--- src/rtl/seg_scan_ctrl_pkg.sv ---
// Shared definitions for the 7-segment scan controller: FSM encoding and BCD limits.
package seg_scan_ctrl_pkg;

   // Scan FSM states: BLANK holds all digits dark, SHOW drives one digit.
   typedef enum logic {
      ST_BLANK = 1'b0,
      ST_SHOW  = 1'b1
   } scan_state_e;

   // Largest legal BCD digit; anything above is treated as undisplayable.
   localparam logic [3:0] BCD_MAX = 4'd9;

   function automatic logic bcd_invalid(input logic [3:0] nib);
      return nib > BCD_MAX;
   endfunction

endpackage

--- src/rtl/seg_scan_ctrl_if.sv ---
// Host/display-side signal bundle of the scan controller.
// master = value source (timer logic), slave = seg_scan_ctrl.
interface seg_scan_if #(
   parameter int DIGITS = 4
);
   logic                  upd;
   logic [4*DIGITS-1:0]   digits_in;
   logic                  lz_en;
   logic [3:0]            num;
   logic                  seg_en;
   logic [DIGITS-1:0]     dig_sel;
   logic                  frame_done;

   modport master (
      output upd, digits_in, lz_en,
      input  num, seg_en, dig_sel, frame_done
   );

   modport slave (
      input  upd, digits_in, lz_en,
      output num, seg_en, dig_sel, frame_done
   );
endinterface

--- src/rtl/seg_scan_ctrl_slot_timer.sv ---
// Free-running slot position counter with strobes marking the blank end,
// the last-but-one slot cycle and the final slot cycle.
module scan_slot_timer #(
   parameter int SCAN_DIV  = 50000,
   parameter int BLANK_CYC = 1000,
   localparam int CNT_W    = $clog2(SCAN_DIV)
) (
   input  logic clk,
   input  logic rst_n,
   output logic blank_end,
   output logic pre_end,
   output logic slot_end
);
   logic [CNT_W-1:0] cnt_reg;
   logic [CNT_W-1:0] cnt_next;

   assign blank_end = (cnt_reg == CNT_W'(BLANK_CYC - 1));
   assign pre_end   = (cnt_reg == CNT_W'(SCAN_DIV - 2));
   assign slot_end  = (cnt_reg == CNT_W'(SCAN_DIV - 1));

   // Next slot position: wrap to 0 after the last cycle of the slot.
   always_comb begin
      cnt_next = cnt_reg + CNT_W'(1);
      if (slot_end)
         cnt_next = '0;
   end

   // Slot position register.
   always_ff @(posedge clk or negedge rst_n) begin
      if (!rst_n)
         cnt_reg <= '0;
      else
         cnt_reg <= cnt_next;
   end
endmodule

--- src/rtl/seg_scan_ctrl.sv ---
// Time-multiplexed 7-segment scan controller with double-buffered value,
// inter-digit blanking and optional leading-zero suppression.
module seg_scan_ctrl
   import seg_scan_ctrl_pkg::*;
#(
   parameter int DIGITS    = 4,
   parameter int SCAN_DIV  = 50000,
   parameter int BLANK_CYC = 1000
) (
   input logic       clk,
   input logic       rst_n,
   seg_scan_if.slave bus
);
   localparam int              IDX_W    = (DIGITS > 1) ? $clog2(DIGITS) : 1;
   localparam logic [IDX_W-1:0] IDX_LAST = IDX_W'(DIGITS - 1);

   scan_state_e          state_reg, state_next;
   logic [IDX_W-1:0]     idx_reg, idx_next;
   logic [4*DIGITS-1:0]  stage_reg, shadow_reg;
   logic [3:0]           num_reg, num_next;
   logic                 seg_en_reg, seg_en_next;
   logic [DIGITS-1:0]    dig_sel_reg, dig_sel_next;
   logic                 frame_done_reg, frame_done_next;

   logic                 blank_end, pre_end, slot_end;
   logic [3:0]           nib_arr [DIGITS];
   logic [DIGITS-1:0]    upper_zero;
   logic [3:0]           cur_nib;
   logic                 suppress;

   scan_slot_timer #(
      .SCAN_DIV  (SCAN_DIV),
      .BLANK_CYC (BLANK_CYC)
   ) u_timer (
      .clk       (clk),
      .rst_n     (rst_n),
      .blank_end (blank_end),
      .pre_end   (pre_end),
      .slot_end  (slot_end)
   );

   // upper_zero[i]: every shadow nibble from i up to the most significant is 0.
   for (genvar gi = 0; gi < DIGITS; gi++) begin : g_nib
      assign nib_arr[gi]    = shadow_reg[4*gi +: 4];
      assign upper_zero[gi] = ~|shadow_reg[4*DIGITS-1:4*gi];
   end

   assign cur_nib  = nib_arr[idx_reg];
   assign suppress = bcd_invalid(cur_nib) ||
                     (bus.lz_en && (idx_reg != '0) && upper_zero[idx_reg]);

   // Next-state and next-output logic; outputs are precomputed so they
   // register together and select/data never disagree.
   always_comb begin
      state_next      = state_reg;
      idx_next        = idx_reg;
      num_next        = 4'd0;
      seg_en_next     = 1'b0;
      dig_sel_next    = '0;
      frame_done_next = pre_end && (idx_reg == IDX_LAST);
      case (state_reg)
         ST_BLANK: if (blank_end) state_next = ST_SHOW;
         ST_SHOW: begin
            if (slot_end) begin
               state_next = ST_BLANK;
               idx_next   = (idx_reg == IDX_LAST) ? '0 : idx_reg + IDX_W'(1);
            end
         end
         default: state_next = ST_BLANK;
      endcase
      if (state_next == ST_SHOW) begin
         dig_sel_next = DIGITS'(1) << idx_reg;
         num_next     = cur_nib;
         seg_en_next  = !suppress;
      end
   end

   // FSM state register.
   always_ff @(posedge clk or negedge rst_n) begin
      if (!rst_n)
         state_reg <= ST_BLANK;
      else
         state_reg <= state_next;
   end

   // Digit index, value buffers and registered outputs; shadow takes the
   // staged value on the frame_done cycle so a frame is never torn.
   always_ff @(posedge clk or negedge rst_n) begin
      if (!rst_n) begin
         idx_reg        <= '0;
         stage_reg      <= '0;
         shadow_reg     <= '0;
         num_reg        <= 4'd0;
         seg_en_reg     <= 1'b0;
         dig_sel_reg    <= '0;
         frame_done_reg <= 1'b0;
      end else begin
         idx_reg        <= idx_next;
         if (bus.upd)
            stage_reg  <= bus.digits_in;
         if (frame_done_reg)
            shadow_reg <= stage_reg;
         num_reg        <= num_next;
         seg_en_reg     <= seg_en_next;
         dig_sel_reg    <= dig_sel_next;
         frame_done_reg <= frame_done_next;
      end
   end

   assign bus.num        = num_reg;
   assign bus.seg_en     = seg_en_reg;
   assign bus.dig_sel    = dig_sel_reg;
   assign bus.frame_done = frame_done_reg;
endmodule

--- src/flat_wrapper.sv ---
// flat-port wrapper written by rule: the top's interface ports become plain ports
module seg_scan_ctrl_flat import seg_scan_ctrl_pkg::*;
#(
   parameter int DIGITS    = 4,
   parameter int SCAN_DIV  = 50000,
   parameter int BLANK_CYC = 1000
)
  (clk, rst_n, bus_upd, bus_digits_in, bus_lz_en, bus_num, bus_seg_en, bus_dig_sel, bus_frame_done);
  seg_scan_if #(.DIGITS(DIGITS)) bus_i ();
  input logic clk;
  input logic rst_n;
  input wire logic [$bits(bus_i.upd)-1:0] bus_upd;
  input wire logic [$bits(bus_i.digits_in)-1:0] bus_digits_in;
  input wire logic [$bits(bus_i.lz_en)-1:0] bus_lz_en;
  output wire logic [$bits(bus_i.num)-1:0] bus_num;
  output wire logic [$bits(bus_i.seg_en)-1:0] bus_seg_en;
  output wire logic [$bits(bus_i.dig_sel)-1:0] bus_dig_sel;
  output wire logic [$bits(bus_i.frame_done)-1:0] bus_frame_done;
  assign bus_i.upd = bus_upd;
  assign bus_i.digits_in = bus_digits_in;
  assign bus_i.lz_en = bus_lz_en;
  assign bus_num = bus_i.num;
  assign bus_seg_en = bus_i.seg_en;
  assign bus_dig_sel = bus_i.dig_sel;
  assign bus_frame_done = bus_i.frame_done;
  seg_scan_ctrl #(.DIGITS(DIGITS), .SCAN_DIV(SCAN_DIV), .BLANK_CYC(BLANK_CYC)) u_core (.clk(clk), .rst_n(rst_n), .bus(bus_i));
endmodule
--- config.mk ---
export PLATFORM = ihp-sg13g2
export DESIGN_NAME = seg_scan_ctrl_flat
export DESIGN_NICKNAME = d
export VERILOG_FILES = /design/src/rtl/seg_scan_ctrl_pkg.sv /design/src/rtl/seg_scan_ctrl_if.sv /design/src/rtl/seg_scan_ctrl_slot_timer.sv /design/src/rtl/seg_scan_ctrl.sv /design/src/flat_wrapper.sv
export SDC_FILE = /design/constraint.sdc
export NUM_CORES = 1
export LEC_CHECK = 0
export BUFFER_PORTS_ARGS = -buffer_cell sg13g2_buf_2
export CORE_MARGIN = 24
export CORE_UTILIZATION = 35
export DETAILED_ROUTE_END_ITERATION = 8
export PLACE_DENSITY = 0.54
export SYNTH_ARGS = -nofsm -noshare
export SYNTH_HDL_FRONTEND = slang
export SYNTH_SLANG_ARGS = --single-unit
export TNS_END_PERCENT = 10
--- constraint.sdc ---
create_clock -name clk -period 2.5 [get_ports clk]
set_input_delay 0.125 -clock clk [delete_from_list [all_inputs] [get_ports clk]]
set_output_delay 0.125 -clock clk [all_outputs]
set_load 0.005 [all_outputs]
==> run metrics, run 1 <==
Setup Crit Path Kind flip-flop to flip-flop; Setup TNS 0 ps; global-route wire length before repair 11.1 mm; total routed wirelength 6.78 mm; commonest cells after routing, fill and taps aside 61 x dfrbpq_1, 32 x mux2_1, 29 x buf_2; GP Congestion 0.502; Port Buffers 29; routed wire length per instance between 20 and 30 um; vias in the first global route 1770; Combinational Power Share around 2.8%; iteration-0 DRC count of the detailed router between 60 and 70; post-CTS setup buffers 0; die area 0.0265 mm2; Worst Path Arrival 1650 ps; post_cts resized 0; WHS 17.6 ps; clock root buffer buf_4; Starting Density a little under two fifths; Core ar. 0.0126 mm2; CTS tree done; main area contributors after synthesis dfrbpq_1 65%, mux2_1 13%, xnor2_1 3.5%, mux4_1 3.3%, xor2_1 1.9%; Tmin final 1440 ps; nets@finish 279; DP HPWL approximately 5.0 mm; pin count of the biggest net entering global routing 17; share of cells above drive strength 1 19.2%; Post-DRT Antenna Nets 0; syn nets 206; Die Y-Extent about 160 um; Max-slew headroom 84.3%; actual slew at the worst max-slew pin about 390 ps; 1st-pass router iterations 4; Synth warnings 1; critical path startpoint category flip-flop; most common cell after layout, fill and taps aside dfrbpq_1; Power Density slightly below 400 mW/mm2; DIE WIDTH approximately 160 um; vias per cell ~6; Top Ports 30; LEAKAGE ~0.48 uW; vias 1550; P&R area growth vs syn 21.4%; Clock transition at path regs 30 ps; Post-Syn Instances 186; n_taps 0; post-synth top area cell dfrbpq_1; Cell variety after synth 26; Sw Share 13.7%; Cell Int Power 1860 uW; Hold Vio Cnt, Final 0; share of the synthesized area in the top cell type 64.8%; worst-skew pair later-pin latency 330 ps; final period utilization 57.7%; max-fanout violation count 1; Seq cells post-synth 61; fin util 44.5%; endpoints failing setup 0; # rows 29; min-delay worst type input pin to flip-flop; Post-Syn Area 0.00461 mm2; syn avg cell area 24.8 um2; switching pwr 296 uW; crit-path max FO 6; Max rail drop VDD about 3000 uV; outcome complete, but fails checks; clock skew between 8 and 9 ps; share of power burned in registers 62.4%; max frequency roughly 0.7 GHz; DRC 0; failing checks fanout limit; max-slew violations 0; Clock Power Share 34.8%; Max Root-Sink Buffers 2; number of diodes 0; RSZ-0062 raised after global routing no; Seq/Total Area, Yosys 64.8%; overall routing resource usage around 3.9%; CP required 2710 ps; CP endpoint kind flip-flop; initial antenna violation count 0; clock sink total 61; Num CTS Buffers 17; # H-tree levels 4; grt ovf 0; max-cap viol count 0
==> path summary, 6_finish.rpt <==
| path | depth (start not counted) | end | start | slack (ps) |
|---|---|---|---|---|
| min in group asynchronous | 1 | u_core.stage_reg[3] | rst_n | 40 |
| setup reg to reg | 5 | u_core.u_timer.cnt_reg[15] | u_core.u_timer.cnt_reg[1] | 1060 |
| max in group asynchronous | 4 | u_core.bus.frame_done | rst_n | 1770 |
| hold reg to reg | 1 | u_core.u_timer.cnt_reg[7] | u_core.u_timer.cnt_reg[7] | 300 |
| setup / recovery | 5 | u_core.u_timer.cnt_reg[15] | u_core.u_timer.cnt_reg[1] | 1060 |
| hold / removal | 4 | u_core.bus.seg_en | bus_lz_en | 20 |
==> worst max-delay path, cell delays in order, from the launching register on <==
cell,delay (ps)
dfrbpq_1,220
nand4_1,330
nor3_1,420
nand3_1,170
xor2_1,130
nor2_1,60
==> power groups by stage <==
stage / Combinational [uW] / Sequential (uW) / Clock (uW)
after detailed placement: 46.4 / 1360 / 0
after global placement: 45.6 / 1360 / 0
after CTS: 61.2 / 1340 / 763
final: 60.7 / 1340 / 750
after global routing: 67.3 / 1350 / 808
after floorplan: 19.4 / 1350 / 0
==> routing by layer <==
layer / track usage [%] / wire length [um] / up-vias
Metal1: - / - / 846
Metal2: 8.92 / 3470 / 702
Metal3: 6.82 / 3300 / 2
Metal4: 0 / 1 / 0
Metal5: 0 / 0 / -
==> Yosys cell counts <==
cell,instances
xnor2_1,11
nand2b_1,1
mux2_1,32
and3_1,1
a21oi_1,1
nor4_1,5
mux4_1,4
or4_1,1
buf_4,1
or3_2,1
nor2_1,8
nor2b_1,5
a21oi_2,1
nand4_1,5
nor3_2,1
xor2_1,6
o21ai_1,2
nand3_1,5
nand2_1,11
nor3_1,7
inv_1,8
and2_1,1
buf_1,4
nor4_2,1
buf_2,2
dfrbpq_1,61
==> through the flow <==
step                setup slack [ps]  power (uW)  instance area, um2  std cells
finish                          1060        2160                5600        260
global route                     882        2220                5600        260
CTS                             1070        2170                5600        260
detailed placement              1080        1400                4930        224
global placement                1110        1400                4930        224
floorplan                       1380        1370                4610        186
==> layout make-up <==
type	instances	area, um2
clock inverter	3	16.3
fill	706	6970
sequential	61	2990
timing repair buffer	61	640
inverter	8	43.5
multi-input combinational	110	1520
clock buffer	17	392
==> timing repair <==
item | CTS | global route
hold buffers | 16 | 0
endpoints found under the setup margin | 0 | 0
endpoints found under the hold margin | 16 | 0
==> kinds of logic (layout without fill, tap and decap cells) <==
group	count (synthesis)	after routing	synth area share [%]
xor gates and xnor gates	17	17	5.35
buffers and inverters	15	89	2.28
AOI/OAI and AO/OA	4	4	0.904
muxes	36	36	15.9
DFF	61	61	64.8
and+or+nand+nor	53	53	10.8
Power figures use the tool's default switching activity.
==> run 2: changes to the inputs <==
--- a/config.mk
+++ b/config.mk
@@ -9,7 +9,7 @@
 export CORE_MARGIN = 24
 export CORE_UTILIZATION = 35
 export DETAILED_ROUTE_END_ITERATION = 8
-export PLACE_DENSITY = 0.54
+export PLACE_DENSITY = 0.56
 export SYNTH_ARGS = -nofsm -noshare
 export SYNTH_HDL_FRONTEND = slang
 export SYNTH_SLANG_ARGS = --single-unit
==> constraint.sdc (replaced) <==
create_clock -name clk -period 1.2 [get_ports clk]
set_input_delay 0.06 -clock clk [delete_from_list [all_inputs] [get_ports clk]]
set_output_delay 0.06 -clock clk [all_outputs]
set_load 0.005 [all_outputs]
==> run metrics, run 2 (synthesis results as in run 1) <==
# H-tree levels 4 (unchanged); critical path startpoint category flip-flop; final period utilization 94.5% (+37 points); clock root buffer buf_4; Die Y-Extent 163 um (unchanged); Tmin final 1130 ps (-307 ps); CP required 1410 ps (-1300 ps); Top Ports 30 (unchanged); fillers 718 (+1.7%); nets@finish 304 (+9.0%); P&R area growth vs syn 27.3%; Core ar. 0.0126 mm2 (unchanged); Post-DRT Antenna Nets 0 (unchanged); busiest grt layer Metal2; WHS 143 ps (+125 ps); Worst Path Arrival 1340 ps (-310 ps); Worst R2R Start u_core.u_timer.cnt_reg[11]; Max rail drop VDD 14700 uV (+390%); clock sink total 61 (unchanged); vias 1625 (+4.8%); overall routing resource usage 3.86% (-0.023 points); Max-slew headroom 90.4% (+6.0 points); r2r endpoint u_core.bus.num[0]; pin count of the biggest net entering global routing 17 (unchanged); Metal4 Resource Use GR 0% (unchanged); Starting Density 36.7% (unchanged); 1st-pass router iterations 4 (unchanged); GP Congestion 0.494 (-1.6%); routed wire length per instance 24.6 um (-5.7%); RSZ-0062 raised after global routing no; DIE WIDTH 163 um (unchanged); vias in the first global route 1844 (+4.2%); max frequency 0.882 GHz (+27%); # rows 29 (unchanged); Port Buffers 29 (unchanged); most common cell after layout, fill and taps aside dfrbpq_1; number of diodes 0 (unchanged); Worst Hold End u_core.stage_reg[7]; die area 0.0265 mm2 (unchanged); commonest cells after routing, fill and taps aside 60 x dfrbpq_1, 34 x buf_2, 32 x mux2_1; worst-skew pair later-pin latency 320 ps (about the same); min-delay worst type input pin to flip-flop; grt ovf 0 (unchanged); failing checks fanout limit; Power Density 766 mW/mm2 (+99%); initial antenna violation count 0 (unchanged); Hold Path Stages 3 (-1); actual slew at the worst max-slew pin 241 ps (-152 ps); max-fanout violation count 1 (unchanged); n_taps 0 (unchanged); Pwr Total 4500 uW (+110%); Hold Vio Cnt, Final 0 (unchanged); Clock transition at path regs 30 ps (about the same); outcome complete, but fails checks; Num CTS Buffers 17 (unchanged); Max Root-Sink Buffers 2 (unchanged); CTS tree done; max-cap viol count 0 (unchanged); total routed wirelength 7.01 mm (+3.4%); hold path startpoint bus_upd; vias per cell 5.70 (-4.4%); R2R Setup Slk 70 ps (-990 ps); crit-path max FO 7 (+1); share of cells above drive strength 1 20.7% (+1.5 points); clock skew 5.09 ps (-3.86 ps); Setup Crit Path Kind flip-flop to flip-flop; CP endpoint kind flip-flop; Metal3 layer usage reported by global route 6.95% (+0.13 points); worst r2r path cells 7 (+2); iteration-0 DRC count of the detailed router 74 (+10%); endpoints failing setup 0 (unchanged); DP HPWL 5.28 mm (+5.3%); LEAKAGE 0.459 uW (-3.6%); global-route wire length before repair 11.3 mm (+2.1%); max-slew violations 0 (unchanged); GR Util Metal2 8.64% (-0.27 points); DRC 0 (unchanged)
==> run 2: worst max-delay path, cell delays in order (launching register included) <==
cell      delay, ps
dfrbpq_1        180
nor4_2          150
nand4_1         110
buf_2           120
or3_2           170
a21oi_2         130
buf_2           130
nor2b_1          40
==> run 2: final cells by class <==
class / count / area, um2 / share of cell area, %
multi-input combinational: 110 / 1540 / 26.2
sequential: 61 / 2990 / 50.9
timing repair buffer: 86 / 893 / 15.2
inverter: 8 / 43.5 / 0.741
clock inverter: 3 / 16.3 / 0.278
clock buffer: 17 / 392 / 6.67
==> run 2: worst max-delay path by stage <==
stage	start	to	slack (ps)	depth (start not counted)
4_1_cts	u_core.u_timer.cnt_reg[11]	u_core.bus.num[0]	30	7
3_5_place_dp	u_core.u_timer.cnt_reg[4]	u_core.bus.num[2]	-30	6
6_report	u_core.u_timer.cnt_reg[11]	u_core.bus.num[0]	70	7
5_1_grt	u_core.u_timer.cnt_reg[4]	u_core.bus.num[1]	10	7
3_3_place_gp	u_core.u_timer.cnt_reg[11]	u_core.bus.num[2]	50	6
2_1_floorplan	u_core.u_timer.cnt_reg[4]	u_core.idx_reg[1]	80	5
==> run 2: what timing repair did <==
action / in CTS / in global routing
resized for setup: 0 / 6
pin swaps: 1 / 2
hold buffers: 21 / 0
endpoints found under the hold margin: 20 / 0
endpoints found under the setup margin: 4 / 11
setup buffers: 1 / 0
==> run 2: routing by layer <==
metal   wire, um  vias to the layer above
Metal1         -                      903
Metal2      3540                      715
Metal3      3440                        7
Metal4        26                        0
Metal5         0                        -
==> run 2: where the power goes <==
part           internal [uW]  total, uW  switching, uW
registers               2780       2800           18.7
logic                   98.6        148           48.9
clock network           1010       1550            542
total                   3890       4500            610
==> run 2: stage by stage <==
step                      area [um2]  setup slack (ps)  setup TNS [ps]  std cells  util (%)
after CTS                       5850              28.0               0        285      46.5
after detailed placement        5090             -26.9           -93.4        243      40.5
after floorplan                 4610              82.8               0        186         -
after global routing            5870              9.58               0        285      46.7
final                           5870              65.7               0        285      46.7
after global placement          5090              45.4               0        243      40.5
==> run 3: changes to the inputs <==
--- a/config.mk
+++ b/config.mk
@@ -9,8 +9,10 @@
 export CORE_MARGIN = 24
 export CORE_UTILIZATION = 35
 export DETAILED_ROUTE_END_ITERATION = 8
+export HOLD_SLACK_MARGIN = 0.15
 export PLACE_DENSITY = 0.56
 export SYNTH_ARGS = -nofsm -noshare
 export SYNTH_HDL_FRONTEND = slang
+export SYNTH_HIERARCHICAL = 1
 export SYNTH_SLANG_ARGS = --single-unit
 export TNS_END_PERCENT = 10
==> run metrics, run 3 <==
outcome complete, but fails checks; failing checks fanout limit; endpoints failing setup 0 (unchanged); vias per cell 5.70 (about the same); syn avg cell area 24.6 um2 (-0.75%); max-cap viol count 0 (unchanged); Worst R2R Start u_core/u_timer/cnt_reg[4]; Max Root-Sink Buffers 2 (unchanged); # H-tree levels 4 (unchanged); commonest cells after routing, fill and taps aside 61 x dfrbpq_1, 36 x buf_2, 33 x mux2_1; critical path startpoint category flip-flop; Multi-input gate area 0.00163 mm2 (+5.7%); top-count cell post-synth dfrbpq_1; DIE WIDTH 165 um (+1.0%); Port Buffers 29 (unchanged); Design Area, Final 0.00602 mm2 (+2.5%); simple-gate share of the synthesized area 11.8% (+1.0 points); Cells after DPL 248 (+2.1%); area occupied by registers 0.00299 mm2 (about the same); RSZ-0062 raised after global routing yes; CTS tree done; post-synth top area cell dfrbpq_1; largest family of logic cells by synthesized area multiplexers; most common cell after layout, fill and taps aside dfrbpq_1; DP HPWL 5.48 mm (+3.8%); hold path startpoint bus_upd; overall routing resource usage 4.00% (+0.14 points); final period utilization 96.6% (+2.1 points); post-synthesis compound-gate area fraction 1.34% (+0.43 points); Top Metal Used Metal4; share of cells above drive strength 1 20.7% (+0.047 points); Clock transition at path regs 30 ps (about the same); Metal3 wire length 3.56 mm (+3.5%); DRC 0 (unchanged); vias in the first global route 1907 (+3.4%); Routed Metal2 length 3.61 mm (+2.0%); CP Launch Point u_core/u_timer/cnt_reg[4]; Num CTS Buffers 17 (unchanged); clock root buffer buf_4; nets@finish 313 (+3.0%); Top Ports 30 (unchanged); mux share of post-synthesis cell area 15.8% (-0.079 points); XOR/XNOR Fraction of Synth Area 4.58% (-0.77 points); Max rail drop VDD 7020 uV (-52%); grt ovf 0 (unchanged); die area 0.0271 mm2 (+2.1%); Post-DRT Antenna Nets 0 (unchanged); number of diodes 0 (unchanged); GP Congestion 0.471 (-4.6%); most frequent cells after synthesis 61 x dfrbpq_1, 33 x mux2_1, 9 x inv_1, 9 x xnor2_1; Starting Density 36.1% (-0.62 points); Post-Syn Area 0.00475 mm2 (+3.0%); min-delay worst type input pin to flip-flop; Cell variety after synth 26 (unchanged); max-fanout violation count 1 (unchanged); Post-Syn Instances 193 (+3.8%); CP endpoint kind flip-flop; Setup Crit Path Kind flip-flop to flip-flop; iteration-0 DRC count of the detailed router 23 (-69%); Power Density 751 mW/mm2 (-2.0%); Worst Path Arrival 1370 ps (+30 ps); Core ar. 0.0132 mm2 (+4.7%); max frequency 0.862 GHz (-2.2%); worst-skew pair later-pin latency 330 ps (about the same); Seq cells post-synth 61 (unchanged); Setup TNS 0 ps (unchanged); vias 1675 (+3.1%); main area contributors after synthesis dfrbpq_1 63%, mux2_1 13%, mux4_1 3.2%, xnor2_1 2.7%, xor2_1 1.8%; syn nets 213 (+3.4%); Placed Area 0.00517 mm2 (+1.7%); fin util 45.7% (-1.0 points); share of the synthesized area in the top cell type 62.9% (-1.9 points); clock sink total 61 (unchanged); max-slew violations 0 (unchanged); fillers 760 (+5.8%); fin cells 294 (+3.2%); P&R area growth vs syn 26.7%; clock skew 6.61 ps (+1.51 ps); n_taps 0 (unchanged); crit-path max FO 6 (-1); CP required 1410 ps (about the same); Synth warnings 5 (+4); Seq/Total Area, Yosys 62.9% (-1.9 points); dominant synthesized flop cell dfrbpq_1; LEAKAGE 0.488 uW (+6.4%); global-route wire length before repair 11.7 mm (+3.8%); routed wire length per instance 24.6 um (+0.16%); actual slew at the worst max-slew pin 251 ps (+9.69 ps); 1st-pass router iterations 4 (unchanged); Metal4 Wirelength 66 um (+150%); total routed wirelength 7.24 mm (+3.3%); initial antenna violation count 0 (unchanged); Hold Vio Cnt, Final 0 (unchanged); Max-slew headroom 90.0% (-0.39 points); Tmin final 1160 ps (+25.3 ps); pin count of the biggest net entering global routing 17 (unchanged); Pwr Total 4520 uW (+0.43%); Die Y-Extent 165 um (+1.0%); # rows 30 (+3.4%)
==> run 3: cell types whose count changed after synthesis, sizes merged, moves of 2 or more <==
cell	previous run	this run
and2	1	5
nand2	11	7
nor2b	5	1
or2	0	4
and3	1	4
nor2	8	6
o21ai	2	4
xnor2	11	9
==> run 3: area by class of cell <==
cell class | count | share of cell area [%]
clock buffer | 17 | 6.51
multi-input combinational | 115 | 27.0
clock inverter | 3 | 0.271
inverter | 9 | 0.844
sequential | 61 | 49.6
timing repair buffer | 89 | 15.7
==> run 3: worst max-delay path, stage by stage, from the launching register on <==
cell	delay [ps]
dfrbpq_1	170
or2_1	110
nor4_2	170
nand3_1	130
nor4_2	100
nor2b_2	130
a21oi_2	60
inv_2	70
and3_1	110
==> run 3: routing by layer <==
metal,global-route usage [%],up-vias
Metal1,-,934
Metal2,9.06,727
Metal3,7.13,14
Metal4,0,0
Metal5,0,-
==> run 3: where the power goes <==
group	switching, uW	total [uW]	internal (uW)
clock	546	1550	1010
combinational	49.5	162	113
sequential	19.2	2800	2780
==> run 3: repair_timing <==
action	in CTS	in global routing
setup buffers	0	0
endpoints found under the setup margin	1	11
endpoints found under the hold margin	37	0
hold buffers	26	0
cloned	0	0
resized for setup	1	1
pin swaps	3	4
==> run 3: per-stage QoR <==
step | setup WS, ps | hold WS (ps)
final | 40.4 | 184
after global routing | -56.5 | 175
after detailed placement | -8.37 | 250
after floorplan | 3.03 | 157
after global placement | 14.0 | 249
after CTS | 16.3 | 173
==> run 3: logic make-up (layout without fill, tap and decap cells) <==
group	Yosys count	count (layout)
AO/OA/AOI/OAI	7	7
XOR/XNOR	15	15
buffers and inverters	17	118
flip-flops	61	61
multiplexers	37	37
AND/OR/NAND/NOR	56	56
==> run 3: worst paths after layout <==
path / cells after the start / end / slack (ps)
hold reg to reg: 1 / u_core/shadow_reg[1] / 320
setup reg to reg: 8 / u_core/bus.seg_en / 40
max in group asynchronous: 4 / u_core/state_reg / 490
setup / recovery: 8 / u_core/bus.seg_en / 40
min in group asynchronous: 2 / u_core/shadow_reg[3] / 330
hold / removal: 3 / u_core/stage_reg[8] / 180
